[config.mk]
export PLATFORM = asap7
export DESIGN_NAME = cordic_ci_sequencer_flat
export DESIGN_NICKNAME = d
export VERILOG_FILES = /design/src/rtl/cordic_ci_if.sv /design/src/rtl/cordic_ci_sequencer.sv /design/src/flat_wrapper.sv
export SDC_FILE = /design/constraint.sdc
export NUM_CORES = 1
export LEC_CHECK = 0
export ABC_CLOCK_PERIOD_IN_PS = 140
export BUFFER_PORTS_ARGS = -buffer_cell BUFx2_ASAP7_75t_R
export CAP_MARGIN = 40
export CORE_UTILIZATION = 35
export CORNER = BC
export DETAILED_ROUTE_END_ITERATION = 8
export PLACE_DENSITY = 0.65
export SLEW_MARGIN = 20
export SYNTH_ARGS = -nofsm -noshare
export SYNTH_HDL_FRONTEND = slang
export SYNTH_SLANG_ARGS = --single-unit
[constraint.sdc]
# times in ps, capacitances in fF
create_clock -name clock -period 140 [get_ports clock]
set_input_delay 14 -clock clock [delete_from_list [all_inputs] [get_ports clock]]
set_output_delay 14 -clock clock [all_outputs]
set_load 0.5 [all_outputs]
[src/rtl/cordic_ci_if.sv]
// Custom-instruction side of the CORDIC sequencer.
// Master drives request/enable, slave returns status and result.
interface cordic_ci_if;
  logic        clk_en;
  logic        start;
  logic [31:0] dataa;
  logic        busy;
  logic        done;
  logic [31:0] result;

  modport master (
    output clk_en,
    output start,
    output dataa,
    input  busy,
    input  done,
    input  result
  );

  modport slave (
    input  clk_en,
    input  start,
    input  dataa,
    output busy,
    output done,
    output result
  );
endinterface

[src/rtl/cordic_ci_sequencer.sv]
// Custom-instruction sequencer for the iterative cosine CORDIC core.
// Define CORDIC_SEQ_FLOAT_OUT_EN to return IEEE-754 single instead of Q1.31.
module cordic_ci_sequencer #(
  parameter int ITERATIONS = 10,
  parameter int CNT_W      = 4
) (
  input  logic        clock,
  input  logic        aclr,
  cordic_ci_if.slave  ci,
  output logic        core_load,
  output logic        core_en,
  output logic [31:0] core_dataa,
  input  logic [31:0] core_result
);

  typedef enum logic [1:0] {
    IDLE,
    LOAD,
    ITER,
    DONE
  } state_t;

  localparam logic [CNT_W-1:0] LAST =
    CNT_W'(ITERATIONS - 1);

  state_t           state;
  logic [CNT_W-1:0] cnt;
  logic [31:0]      operand;
  logic [31:0]      result_q;
  logic             done_q;
  logic [31:0]      result_d;

`ifdef CORDIC_SEQ_FLOAT_OUT_EN
  // Q1.31 to float: value = q / 2^31, so exponent = 127 + p - 31.
  function automatic logic [31:0] q131_to_float(
    input logic [31:0] q
  );
    logic [4:0]  p;
    logic [7:0]  ex;
    logic [22:0] man;
    p = '0;
    for (int i = 0; i < 32; i++) begin
      if (q[i]) p = 5'(i);
    end
    ex  = 8'd96 + {3'b000, p};
    man = 23'((q << (6'd32 - {1'b0, p})) >> 9);
    if (q == 32'd0) begin
      q131_to_float = 32'd0;
    end else begin
      q131_to_float = {1'b0, ex, man};
    end
  endfunction

  assign result_d = q131_to_float(core_result);
`else
  assign result_d = core_result;
`endif

  always_ff @(posedge clock or posedge aclr) begin
    if (aclr) begin
      state    <= IDLE;
      cnt      <= '0;
      operand  <= '0;
      result_q <= '0;
      done_q   <= 1'b0;
    end else if (ci.clk_en) begin
      done_q <= 1'b0;
      unique case (state)
        IDLE: begin
          // cos is even, so the sign never reaches the core
          if (ci.start) begin
            operand <= ci.dataa & 32'h7FFF_FFFF;
            state   <= LOAD;
          end
        end
        LOAD: begin
          cnt   <= '0;
          state <= ITER;
        end
        ITER: begin
          cnt <= cnt + 1'b1;
          if (cnt == LAST) state <= DONE;
        end
        DONE: begin
          result_q <= result_d;
          done_q   <= 1'b1;
          state    <= IDLE;
        end
        default: state <= IDLE;
      endcase
    end
  end

  assign ci.busy    = (state != IDLE);
  assign ci.done    = done_q;
  assign ci.result  = result_q;
  assign core_dataa = operand;
  assign core_load  = aclr | (state == LOAD);
  assign core_en    = (state == ITER) & ci.clk_en;

endmodule

[src/flat_wrapper.sv]
// flat-port wrapper written by rule: the top's interface ports become plain ports
module cordic_ci_sequencer_flat 
#(
  parameter int ITERATIONS = 10,
  parameter int CNT_W      = 4
)
  (clock, aclr, core_load, core_en, core_dataa, core_result, ci_clk_en, ci_start, ci_dataa, ci_busy, ci_done, ci_result);
  cordic_ci_if ci_i ();
  input  logic clock;
  input  logic aclr;
  output logic core_load;
  output logic core_en;
  output logic [31:0] core_dataa;
  input  logic [31:0] core_result;
  input wire logic [$bits(ci_i.clk_en)-1:0] ci_clk_en;
  input wire logic [$bits(ci_i.start)-1:0] ci_start;
  input wire logic [$bits(ci_i.dataa)-1:0] ci_dataa;
  output wire logic [$bits(ci_i.busy)-1:0] ci_busy;
  output wire logic [$bits(ci_i.done)-1:0] ci_done;
  output wire logic [$bits(ci_i.result)-1:0] ci_result;
  assign ci_i.clk_en = ci_clk_en;
  assign ci_i.start = ci_start;
  assign ci_i.dataa = ci_dataa;
  assign ci_busy = ci_i.busy;
  assign ci_done = ci_i.done;
  assign ci_result = ci_i.result;
  cordic_ci_sequencer #(.ITERATIONS(ITERATIONS), .CNT_W(CNT_W)) u_core (.clock(clock), .aclr(aclr), .ci(ci_i), .core_load(core_load), .core_en(core_en), .core_dataa(core_dataa), .core_result(core_result));
endmodule
# [Word-level counts from Yosys, hierarchy flattened]
# Cells that the tools add are included.
[classes] addsub=1 multipliers=0 n_div=0 order_cmp=0 eq_ne=6 shift=0 muxes=5 bitwise_logic=2 reduce_logical=7
[op_table] cell="case mux 2 bit (4 select lines)" n=1
[op_table] cell="case mux 4 bit (2 select lines)" n=1
[op_table] cell="AND reduction 3 bit" n=2
[op_table] cell="adder 4 x 1 -> 4 bit, second input constant" n=1
[op_table] cell="== test 2 bit, second input constant" n=2
[op_table] cell="== test 4 bit, second input constant" n=1
[op_table] cell="2-to-1 mux 2 bit" n=2
[op_table] cell="AND reduction 2 bit" n=2
[op_table] cell="nonzero test 2 bit" n=2
[op_table] cell="== test 2 x 1 -> 1 bit, second input constant" n=1
[op_table] cell="logical NOT 2 bit" n=1
[op_table] cell="!= test 2 x 1 -> 1 bit, second input constant" n=1
[op_table] cell="!= test 2 bit, second input constant" n=1
[op_table] cell="AND 1 bit" n=1
[op_table] cell="2-to-1 mux 1 bit" n=1
[op_table] cell="bitwise OR 1 bit" n=1
[word_totals] ff_bits=70 latch_bits=0 ramBits=0 mem_bits_ro=0 input_bits=68 out_inout_bits=68 word_cells=26 memories=0

# [Depth between registers and ports, before layout]
# Gate-level depths: netlist (run 1).
[logic_depth] ltp_word=3 ltp_mapped=6

# [Worst setup path before layout (run 1)]
# OpenSTA, ideal clock, no wires.
[synth_timing] path_type="reg2reg" from="register u_core.state[1]" to="register u_core.result_q[1] (netlist: u_core.ci.result[1])" t_arrival_ps=138.8 t_required_ps=125.4 setup_slack_ps=-13.4 stages_incl_launch_ff=5 n_path_buf=1 synth_period_minus_slack_ps=153.4 cell_sequence="DFFASRHQNx1 -> INVx1 -> AND3x1 -> BUFx3 -> OA21x2"
[synth_between] elab_chain_cells=2
[synth_lines] item="start: declaration" line="cordic_ci_sequencer.sv:26" rtl="state_t state;"
[synth_lines] item="start signal: assignment" line="cordic_ci_sequencer.sv:61" rtl="state <= IDLE;"
[synth_lines] item="start signal: assignment" line="cordic_ci_sequencer.sv:73" rtl="state <= LOAD;"
[synth_lines] item="start signal: assignment" line="cordic_ci_sequencer.sv:78" rtl="state <= ITER;"
[synth_lines] item="== test 2 bit" line="cordic_ci_sequencer.sv:68" rtl="unique case (state)"
[synth_lines] item="AND reduction 2 bit (no line)"
[synth_lines] item="end signal: assignment" line="cordic_ci_sequencer.sv:85" rtl="result_q <= result_d;"
[synth_lines] item="end: declaration" line="cordic_ci_sequencer.sv:29" rtl="logic [31:0] result_q;"
# No other way between the ends.
# A chain may end at the register's enable or synchronous reset.

# [Worst setup path in the final report (run 1)]
[layout_timing] from="register u_core.state[0]" to="register u_core.operand[6] (netlist: u_core.core_dataa[6])"
[layout_between] elab_chain_cells=2
[layout_lines] item="logical NOT 2 bit" line="cordic_ci_sequencer.sv:68"
[layout_lines] item="AND reduction 3 bit (no line)"
[layout_lines] item="end signal: assignment" line="cordic_ci_sequencer.sv:72" rtl="operand <= ci.dataa & 32'h7FFF_FFFF;"
[layout_lines] item="end: declaration" line="cordic_ci_sequencer.sv:28" rtl="logic [31:0] operand;"
# No other way between the ends.

==> reports/metrics.cfg, run 1 <==
[worst_setup_path]
worstPathCellList=BUFx3 -> AND4x2 -> BUFx6f -> OR2x2 -> OA21x2
critPathRequiredTime_ps=173
end_kind=flop
crit_buf_inv=2
start_kind=flop
crit_family=flip-flops
cp.arrival_ps=200
slowest_delay_ps=49
r2r_end=u_core.core_dataa[6]$_DFFE_PP0P_
timing.rr.start=u_core.state[0]$_DFFE_PP0P_
reg2reg_slack_ps=-28
worstSetupPathType=reg -> reg
cp_max_fo=12
reg2regPathDepth=5
critical_path_depth=5
cpMaxStageDelayCell=DFFASRHQNx1

[place]
dpl.cell_count=605
hpwlAfterDp_um=832
dp_slack_ps=-26.5
gp_congestion=0.563
io_buffers=133

[drt]
wl_per_cell_um=1.70
firstDrtPassIters=3
route.vias.total=4165
ant_nets=0
wl_um=1240
drt_iter0_drc=117
vias_per_cell=5.70
drc=0

[cts]
cts_tree=done
clk_latency_ps=46
root_buffer=BUFx4
cts-buffers-inserted=9
clockBufferDepth=2
clock-sinks=70
htree_levels=3
path_clk_slew_ps=16

[synthesis]
synth_common_cells=INVx1, DFFASRHQNx1, OA21x2
yosysTopAreaCell=DFFASRHQNx1
syn_area_um2=47.5
syn_inst=322
netlist.area_leader.share_pct=55.8
synth_area_per_cell_um2=0.148
yosysSeqAreaShare_pct=55.8
yosysMostFrequentCell=INVx1
yosysWarnings=1
yosys-top-cells-area=DFFASRHQNx1, OA21x2, OR4x1, INVx1, OR2x2
synthDistinctLibCells=26
synthArstFlopShare_pct=100
synth_ff_type=DFFASRHQNx1
synth_seq_cells=70

[global_route]
grt_pass1_vias=4025
grt_pass1_wl_um=1940
grt_max_degree=33
track_usage_pct=8.35
gr-total-overflow=0

[timing]
fin_skew_ps=2.61
whs_ps=2.53
min_period_ps=168
rsz0062_at_grt=yes
setup_slack_ps=-27.6
maxSlewHeadroom_pct=85.2
max_slew.worst_pin.slew_ps=47.3
maxSlewViolCount=0
max_freq_ghz=5.97
hold_viol_final=0
setup_viol=72
fin_crit_sh_pct=120

[cells_and_area]
drive_gt1_share_pct=59.7
syn_to_final_growth_pct=54.5
final_cell_count_no_fill=731
fin_nets=710
utilization_pct=55.8
num_antenna_cells=0

[run_status]
status=finished, violations left
violations=setup timing

[floorplan]
die_x_um=13.7
die_area_um2=186
rows=42
die_height_um=13.7
core_um2=132
start_util_pct=36.1
ios=136

[power]
p_per_area_nw_per_um2=55100
p_leak_nw=37.7
vdd_ir_drop_max_uv=13600
p_total_mw=4.05

[job]
maxCapViolations=0

[worst_hold_path]
holdPathEnd=u_core.ci.result[25]$_DFFE_PP0P_
hold_start=core_result[25]
hold_depth=3
hp-class=in -> reg

-- power breakdown --
part	internal, mW	switching [mW]
clock	0.211	0.250
sequential	1.34	0.137
combinational	1.27	0.836
total	2.82	1.22
-- worst max-delay path by stage --
| stage | from | endpoint | slack [ps] |
|---|---|---|---|
| global route | u_core.state[0]$_DFFE_PP0P_ | u_core.core_dataa[9]$_DFFE_PP0P_ | -32 |
| finish | u_core.state[0]$_DFFE_PP0P_ | u_core.core_dataa[6]$_DFFE_PP0P_ | -28 |
| detailed placement | u_core.state[1]$_DFFE_PP0P_ | u_core.cnt[0]$_DFFE_PP0P_ | -27 |
| CTS | u_core.state[0]$_DFFE_PP0P_ | core_load | -26 |
| global placement | u_core.state[1]$_DFFE_PP0P_ | u_core.cnt[0]$_DFFE_PP0P_ | -26 |
| floorplan | u_core.state[1]$_DFFE_PP0P_ | u_core.core_dataa[0]$_DFFE_PP0P_ | -6 |
-- flip-flops by register name (all words and copies together) (netlist names) --
name	flops
u_core.ci.done	1
u_core.ci.result	32
u_core.cnt	4
u_core.core_dataa	31
u_core.state	2
-- timing repair --
action,CTS,global route
setup buffers,10,1
resized for setup,31,2
pin swaps,9,3
endpoints found under the setup margin,71,73
hold endpoints to repair,62,7
gates cloned,5,0
hold buffers,88,7
-- tightest hold or removal path, stage by stage --
cell and delay (ps):
BUFx2 10, OR4x1 11, OA21x2 13
-- per-layer routing --
layer / part of all wire (%) / vias to the layer above / track usage [%] / wire length [µm]
M7: 0 / - / 0 / 0
M6: 0 / 0 / 0 / 0
M5: 4.3 / 0 / 3.50 / 53
M4: 13 / 60 / 4.15 / 166
M3: 46 / 274 / 15.5 / 569
M2: 36 / 2230 / 18.2 / 452
M1: - / 1601 / - / -
-- cell usage in the layout, fill, tap and decap left out --
cell type,instances
XNOR2x2,1
DFFASRHQNx1,70
OR2x2,31
BUFx3,19
AND5x1,2
AND3x4,2
BUFx4f,1
NOR3x1,1
NAND2x1,1
BUFx6f,17
OA21x2,66
XOR2x2,1
NAND3x1,1
BUFx4,9
AND3x1,1
AND4x2,1
AO32x1,1
INVx2,2
INVx3,2
OR4x1,34
AND2x2,1
TIELOx1,1
AOI22x1,1
AO21x1,4
OR3x1,2
TIEHIx1,70
NOR2x1,1
BUFx2,231
NAND2x2,1
INVx1,70
BUFx12f,1
AO221x1,1
-- metrics by stage --
step	cell area [µm²]	TNS, ps
3_5_place_dp	62.9	-629
4_1_cts	72.8	-1389
3_3_place_gp	62.9	-562
2_1_floorplan	50.8	-310
6_report	73.4	-1433
5_1_grt	73.4	-1732
-- logic make-up (layout without fill, tap and decap cells) --
kind of cell              count (synthesis)  in the layout  synth area share, %
AOI/OAI and AO/OA                        73             73                 15.8
other                                     2             71                0.184
buffers and inverters                    96            352                 11.5
and+or+nand+nor                          79             79                 16.1
xor gates and xnor gates                  2              2                0.675
DFF                                      70             70                 55.8
-- layout make-up --
class / instances / area, µm²
fillers: 681 / 58.2
flip-flops and latches: 70 / 26.5
repair buffers: 263 / 20.9
multi-input cells: 154 / 15.7
inverters: 73 / 3.25
tie cells: 71 / 3.11
well taps: 84 / 2.45
clock buffers: 15 / 1.36
clock inverters: 1 / 0.0729
(Power assumes the default switching activity.)
==> run 2, diff against run 1 <==
Settings changed: SETUP_SLACK_MARGIN set to 50.0.
==> run 2 against run 1 <==
  * The run still ends with setup timing unresolved
  * Wire length grew 1.1%
  * Worst hold slack worse by 0.98 ps
  * Flip-flop and latch count unchanged
  * Core utilization grew 2.8 points
  * Clock skew shrank 0.061 ps
  * Critical path depth is the same
  * Via count up 2.0%
  * Combinational power rose by 19%
  * Global-route usage shrank 0.059 points
  * First-iteration DRC count fell by 17%
  * Total power increased by 14%
  * Non-clock buffer count is 10 higher
  * Largest cell class unchanged
  * Largest power group unchanged
==> reports/metrics.cfg, run 2 (same netlist as run 1, synthesis figures left out) <==
[run_status]
status=finished, violations left  ; unchanged
violations=setup timing  ; unchanged

[worst_setup_path]
cp_max_fo=2  ; was 12
crit_buf_inv=4  ; was 2
critical_path_depth=5  ; unchanged
critPathLaunch=u_core.state[1]$_DFFE_PP0P_  ; was u_core.state[0]$_DFFE_PP0P_
timing.rr.start=u_core.state[1]$_DFFE_PP0P_  ; was u_core.state[0]$_DFFE_PP0P_
crit_family=buffers and inverters  ; was flip-flops
start_kind=flop  ; unchanged
crit_end=core_en  ; was u_core.core_dataa[6]$_DFFE_PP0P_
r2r_end=u_core.ci.result[23]$_DFFE_PP0P_  ; was u_core.core_dataa[6]$_DFFE_PP0P_
cpMaxStageDelayCell=DFFASRHQNx1  ; unchanged
reg2reg_slack_ps=-27  ; was -28 ps
worstSetupPathType=reg -> out  ; was reg -> reg
end_kind=output pin  ; was flop
cp.arrival_ps=156  ; was 200 ps
crit_top_cell=BUFx6f
slowest_delay_ps=44  ; was 49 ps
critPathRequiredTime_ps=126  ; was 173 ps
reg2regPathDepth=7  ; was 5
worstPathCellList=BUFx3 -> INVx3 -> BUFx6f -> AND3x4 -> BUFx6f  ; was BUFx3 -> AND4x2 -> BUFx6f -> OR2x2 -> OA21x2

[power]
p_leak_nw=42.8  ; was 37.7 nW
p_comb_share_pct=54.4  ; was 52.0%
power.switching_mw=1.31  ; was 1.22 mW
vdd_ir_drop_max_uv=15300  ; was 13,600 µV
p_per_area_nw_per_um2=59600  ; was 55,100 nW/µm²
power_frac_seq_pct=32.2  ; was 36.6%
swShare_pct=28.5  ; was 30.2%
p_total_mw=4.60  ; was 4.05 mW
p_clk_share_pct=13.4  ; was 11.4%
internal-power_mw=3.29  ; was 2.82 mW

[floorplan]
core_um2=132  ; unchanged
die_area_um2=186  ; unchanged
die_height_um=13.7  ; unchanged
rows=42  ; unchanged
start_util_pct=36.1  ; unchanged
ios=136  ; unchanged
die_x_um=13.7  ; unchanged

[cells_and_area]
drive_gt1_share_pct=60.8  ; was 59.7%
seq_area_um2=26.5  ; unchanged
fillerInstances=676  ; was 681
largest_reg_flops=32  ; unchanged
syn_to_final_growth_pct=62.1  ; was 54.5%
layout_commonest_cell=BUFx2  ; unchanged
fin_nets=720  ; was 710
mostFrequentLayoutCells=BUFx2, BUFx3, DFFASRHQNx1, TIEHIx1, INVx1  ; was BUFx2, INVx1, DFFASRHQNx1, TIEHIx1, OA21x2
multi_input_area_um2=16.0  ; was 15.7 µm²
num_antenna_cells=0  ; unchanged

[cts]
htree_levels=3  ; unchanged
cts-buffers-inserted=9  ; unchanged
cts_tree=done  ; unchanged
path_clk_slew_ps=16  ; about the same
root_buffer=BUFx4  ; unchanged
clk_latency_ps=45  ; was 46 ps
clock-sinks=70  ; unchanged
clockBufferDepth=2  ; unchanged

[drt]
vias_per_cell=5.74  ; was 5.70
drt_iter0_drc=97  ; was 117
wl_um=1260  ; was 1240 µm
drc=0  ; unchanged
m4_length_um=163  ; was 166 µm
ant_nets=0  ; unchanged
wl_m3_um=580  ; was 569 µm
firstDrtPassIters=3  ; unchanged
route.vias.total=4248  ; was 4,165
wl_per_cell_um=1.70  ; about the same
wl_m2_um=463  ; was 452 µm

[timing]
fin_crit_sh_pct=122  ; was 120%
fin_skew_ps=2.55  ; was 2.61 ps
max_slew.worst_pin.slew_ps=90.6  ; was 47.3 ps
setup_slack_ps=-30.4  ; was -27.6 ps
whs_ps=1.55  ; was 2.53 ps
setup_viol=73  ; was 72
fin_setup_tns_ps=-1644  ; was -1433 ps
max_freq_ghz=5.87  ; was 5.97 GHz
maxSlewViolCount=0  ; unchanged
min_period_ps=170  ; was 168 ps
rsz0062_at_grt=yes  ; unchanged
hold_viol_final=0  ; unchanged
maxSlewHeadroom_pct=71.7  ; was 85.2%

[place]
io_buffers=133  ; unchanged
hpwlAfterDp_um=791  ; was 832 µm
gp_congestion=0.572  ; was 0.563

[global_route]
grt_max_degree=71  ; was 33
gr-total-overflow=0  ; unchanged
grt_pass1_wl_um=1950  ; was 1940 µm
track_usage_pct=8.29  ; was 8.35%
grt_pass1_vias=4068  ; was 4,025

[job]
maxCapViolations=0  ; unchanged

[worst_hold_path]
hp-class=in -> reg  ; unchanged

[run 2: cell types whose count changed in the layout (fill, tap and decap cells not counted), moves of 3 or more]
| cell | before | now |
|---|---|---|
| BUFx12 | 0 | 4 |
| BUFx12f | 1 | 4 |
| BUFx6f | 17 | 22 |
| BUFx2 | 231 | 150 |
| BUFx3 | 19 | 97 |
[run 2: stage by stage]
stage	worst slack, ps	cell area (µm²)	utilization, %	cells
global placement	-11.6	62.9	47.8	607
finish	-30.4	77.1	58.5	740
global route	-36.4	77.1	58.5	740
detailed placement	-13.4	62.9	47.8	607
CTS	-31.2	75.4	57.3	726
floorplan	-5.99	50.9	-	391
[run 2: cell type report]
class | instances | area share, %
sequential | 70 | 34.4
clock buffer | 14 | 2.50
inverter | 73 | 4.24
tie | 71 | 4.03
multi-input combinational | 154 | 20.7
clock inverter | 1 | 0.113
timing repair buffer | 273 | 30.8
tap | 84 | 3.18
[run 2: layer usage]
metal | track usage (%) | vias to the layer above | share of wire [%]
M7 | 0 | - | 0
M6 | 0 | 0 | 0
M5 | 3.09 | 0 | 3.9
M4 | 3.61 | 54 | 13
M3 | 15.6 | 305 | 46
M2 | 18.7 | 2269 | 37
M1 | - | 1620 | -
[run 2: worst reg2reg max path: cells and delay by family, from the launching register on]
family                 cells  stage delay (ps)
AO/OA/AOI/OAI              1               17
buffers and inverters      5               67
flip-flops                 1               44
AND/OR/NAND/NOR            1               26
[run 2: how the worst min path moves through the flow]
stage	from	to	slack [ps]	cells past startpoint
global placement	ci_dataa[26]	u_core.core_dataa[26]$_DFFE_PP0P_	30	2
global route	core_result[27]	u_core.ci.result[27]$_DFFE_PP0P_	0.3	3
CTS	core_result[8]	u_core.ci.result[8]$_DFFE_PP0P_	0.01	3
finish	core_result[9]	u_core.ci.result[9]$_DFFE_PP0P_	2	3
floorplan	ci_dataa[0]	u_core.core_dataa[0]$_DFFE_PP0P_	19	1
detailed placement	ci_dataa[27]	u_core.core_dataa[27]$_DFFE_PP0P_	31	2
[run 2: power groups by stage]
stage	sequential (mW)	combinational [mW]	clock (mW)
floorplan	1.49	1.30	0
global placement	1.50	1.87	0
detailed placement	1.50	1.89	0
CTS	1.48	2.38	0.622
global route	1.49	2.61	0.646
finish	1.48	2.50	0.616
[run 2: timing repair]
action,4_1_cts,5_1_grt
endpoints found under the hold margin,115,5
setup buffers,19,8
hold buffers,77,5
cloned,8,1
gates resized for setup,106,9
setup endpoints to repair,137,137
pin swaps,4,4
==> run 3, diff against run 2 <==
Settings changed: TNS_END_PERCENT set to 5.
==> run 3 against run 2 <==
  * The flow still finishes with violations (setup timing)
  * Count of clock-buffer cells in the layout grew 2
  * Sequential share of layout area grew 0.87 points
  * Core utilization shrank 1.5 points
  * Die area is the same
  * Via count shrank 4.4%
  * Non-clock buffer count shrank 13
  * Sequential power is essentially flat
  * Wire length shrank 3.7%
  * Setup slack lost 8.4 ps
  * First-iteration DRC count shrank 56%
  * Critical path type unchanged
==> reports/metrics.cfg, run 3 (same netlist as run 1, synthesis figures left out) <==
[run_status]
status=finished, violations left  ; unchanged
violations=setup timing  ; unchanged

[drt]
firstDrtPassIters=4  ; was 3
route.vias.total=4063  ; was 4,248
wl_m3_um=567  ; was 580 µm
drc=0  ; unchanged
vias_per_cell=5.58  ; was 5.74
top_layer=M5  ; unchanged
drt_iter0_drc=43  ; was 97
wl_um=1210  ; was 1260 µm
ant_nets=0  ; unchanged
m4_length_um=130  ; was 163 µm
wl_m2_um=446  ; was 463 µm
wl_per_cell_um=1.66  ; was 1.70 µm

[worst_setup_path]
worstPathCellList=BUFx3 -> INVx2 -> BUFx3 -> AND3x4 -> BUFx6f  ; was BUFx3 -> INVx3 -> BUFx6f -> AND3x4 -> BUFx6f
crit_buf_inv=4  ; unchanged
cpMaxStageDelayCell=DFFASRHQNx1  ; unchanged
worstSetupPathType=reg -> out  ; unchanged
end_kind=output pin  ; unchanged
cp.arrival_ps=165  ; was 156 ps
slowest_delay_ps=48  ; was 44 ps
critPathLaunch=u_core.state[1]$_DFFE_PP0P_  ; unchanged
timing.rr.start=u_core.state[0]$_DFFE_PP0P_  ; was u_core.state[1]$_DFFE_PP0P_
start_kind=flop  ; unchanged
cp_max_fo=3  ; was 2
crit_family=buffers and inverters  ; unchanged
crit_top_cell=BUFx3  ; was BUFx6f
critPathRequiredTime_ps=126  ; about the same

[job]
maxCapViolations=0  ; unchanged

[timing]
fin_crit_sh_pct=128  ; was 122%
max_slew.worst_pin.slew_ps=48.3  ; was 90.6 ps
min_period_ps=179  ; was 170 ps
fin_skew_ps=2.17  ; was 2.55 ps
rsz0062_at_grt=yes  ; unchanged
max_freq_ghz=5.59  ; was 5.87 GHz
setup_viol=73  ; unchanged
whs_ps=2.82  ; was 1.55 ps
maxSlewHeadroom_pct=84.9  ; was 71.7%
hold_viol_final=0  ; unchanged
maxSlewViolCount=0  ; unchanged
setup_slack_ps=-38.8  ; was -30.4 ps

[global_route]
gr-total-overflow=0  ; unchanged
grt_pass1_vias=3970  ; was 4,068
grt_pass1_wl_um=1870  ; was 1950 µm
grt_max_degree=35  ; was 71
track_usage_pct=8.08  ; was 8.29%

[power]
power_frac_seq_pct=33.4  ; was 32.2%
vdd_ir_drop_max_uv=14200  ; was 15,300 µV
p_leak_nw=40.0  ; was 42.8 nW
internal-power_mw=3.19  ; was 3.29 mW
p_clk_share_pct=15.8  ; was 13.4%
p_comb_share_pct=50.8  ; was 54.4%
p_total_mw=4.44  ; was 4.60 mW
p_per_area_nw_per_um2=59000  ; was 59,600 nW/µm²
swShare_pct=28.2  ; was 28.5%
power.switching_mw=1.25  ; was 1.31 mW

[cells_and_area]
fin_nets=707  ; was 720
syn_to_final_growth_pct=58.1  ; was 62.1%
drive_gt1_share_pct=59.6  ; was 60.8%
num_antenna_cells=0  ; unchanged
mostFrequentLayoutCells=BUFx2, BUFx3, INVx1, DFFASRHQNx1, TIEHIx1  ; was BUFx2, BUFx3, DFFASRHQNx1, TIEHIx1, INVx1
fillerInstances=649  ; was 676
layout_commonest_cell=BUFx2  ; unchanged
stdcell_area_um2=75.2  ; was 77.1 µm²
largest_reg_flops=32  ; unchanged
final_cell_count_no_fill=728  ; was 740

[worst_hold_path]
hp-class=in -> reg  ; unchanged
hold_start=core_result[0]  ; was core_result[9]

[floorplan]
die_area_um2=186  ; unchanged
die_height_um=13.7  ; unchanged
die_x_um=13.7  ; unchanged
ios=136  ; unchanged
start_util_pct=36.1  ; unchanged
core_um2=132  ; unchanged
rows=42  ; unchanged

[cts]
root_buffer=BUFx4  ; unchanged
clock-sinks=70  ; unchanged
htree_levels=3  ; unchanged
cts-buffers-inserted=9  ; unchanged
clockBufferDepth=2  ; unchanged
cts_tree=done  ; unchanged
clk_latency_ps=46  ; was 45 ps
path_clk_slew_ps=16  ; about the same

[place]
place_area_um2=62.7  ; was 62.9 µm²
gp_congestion=0.574  ; was 0.572
hpwlAfterDp_um=822  ; was 791 µm
io_buffers=133  ; unchanged
dpl.cell_count=605  ; was 607
dp_slack_ps=-30.8  ; was -13.4 ps

run 3: cell types whose count changed in the layout (fill, tap and decap cells not counted):
cell     before  now
BUFx6f       22   10
BUFx3        97   86
BUFx2       150  160
BUFx8         0    3
BUFx12f       4    3
INVx1        69   70
INVx3         1    0
INVx4         1    0
NOR2x1        0    1
NOR2x2        1    0
OR3x1         1    2
OR3x2         1    0
run 3: worst register-to-register path, stage by stage, from the launching register on:
cell and delay (ps):
DFFASRHQNx1 51, BUFx3 20, AND4x2 33, BUFx3 22, OR2x2 18, OA21x2 15
run 3: path summary, 6_finish.rpt:
path	to	slack, ps	depth (start not counted)
worst max-delay path	core_en	-39	5
worst min-delay path	u_core.ci.result[0]$_DFFE_PP0P_	3	3
worst max register to register	u_core.core_dataa[30]$_DFFE_PP0P_	-31	5
worst min register to register	u_core.cnt[3]$_DFFE_PP0P_	39	1
max in group asynchronous	u_core.core_dataa[4]$_DFFE_PP0P_	104	5
min in group asynchronous	u_core.ci.result[26]$_DFFE_PP0P_	12	5
run 3: metrics by stage:
stage | TNS (ps) | utilization (%)
6_report | -1920 | 57.1
5_1_grt | -2185 | 57.1
4_1_cts | -1386 | 56.0
3_5_place_dp | -728 | 47.7
3_3_place_gp | -614 | 47.7
2_1_floorplan | -317 | -
run 3: repair_timing:
item                                    in CTS  in global routing
gates resized for setup                     85                  7
cloned                                       1                  2
endpoints found under the hold margin       69                 11
endpoints found under the setup margin     137                137
setup buffers                                7                  3
pin swaps                                   13                  8
hold buffers                                83                 11
run 3: layout make-up:
cell class	count	area [µm²]	share of cell area, %
multi-input combinational	154	15.9	21.2
timing repair buffer	260	21.5	28.7
tie	71	3.11	4.13
sequential	70	26.5	35.3
tap	84	2.45	3.26
inverter	73	3.24	4.31
clock buffer	16	2.38	3.16
run 3: layer usage:
metal  vias to the layer above  global-route usage [%]
M7                           -                       0
M6                           0                       0
M5                           0                    3.86
M4                          72                    3.56
M3                         268                    15.4
M2                        2128                    17.1
M1                        1595                       -
run 3: power by group through the flow:
stage	Clock [mW]	Sequential, mW	Combinational, mW
6_report	0.699	1.48	2.25
3_5_place_dp	0	1.51	1.85
5_1_grt	0.732	1.50	2.35
3_3_place_gp	0	1.50	1.84
4_1_cts	0.708	1.48	2.21
2_1_floorplan	0	1.50	1.29
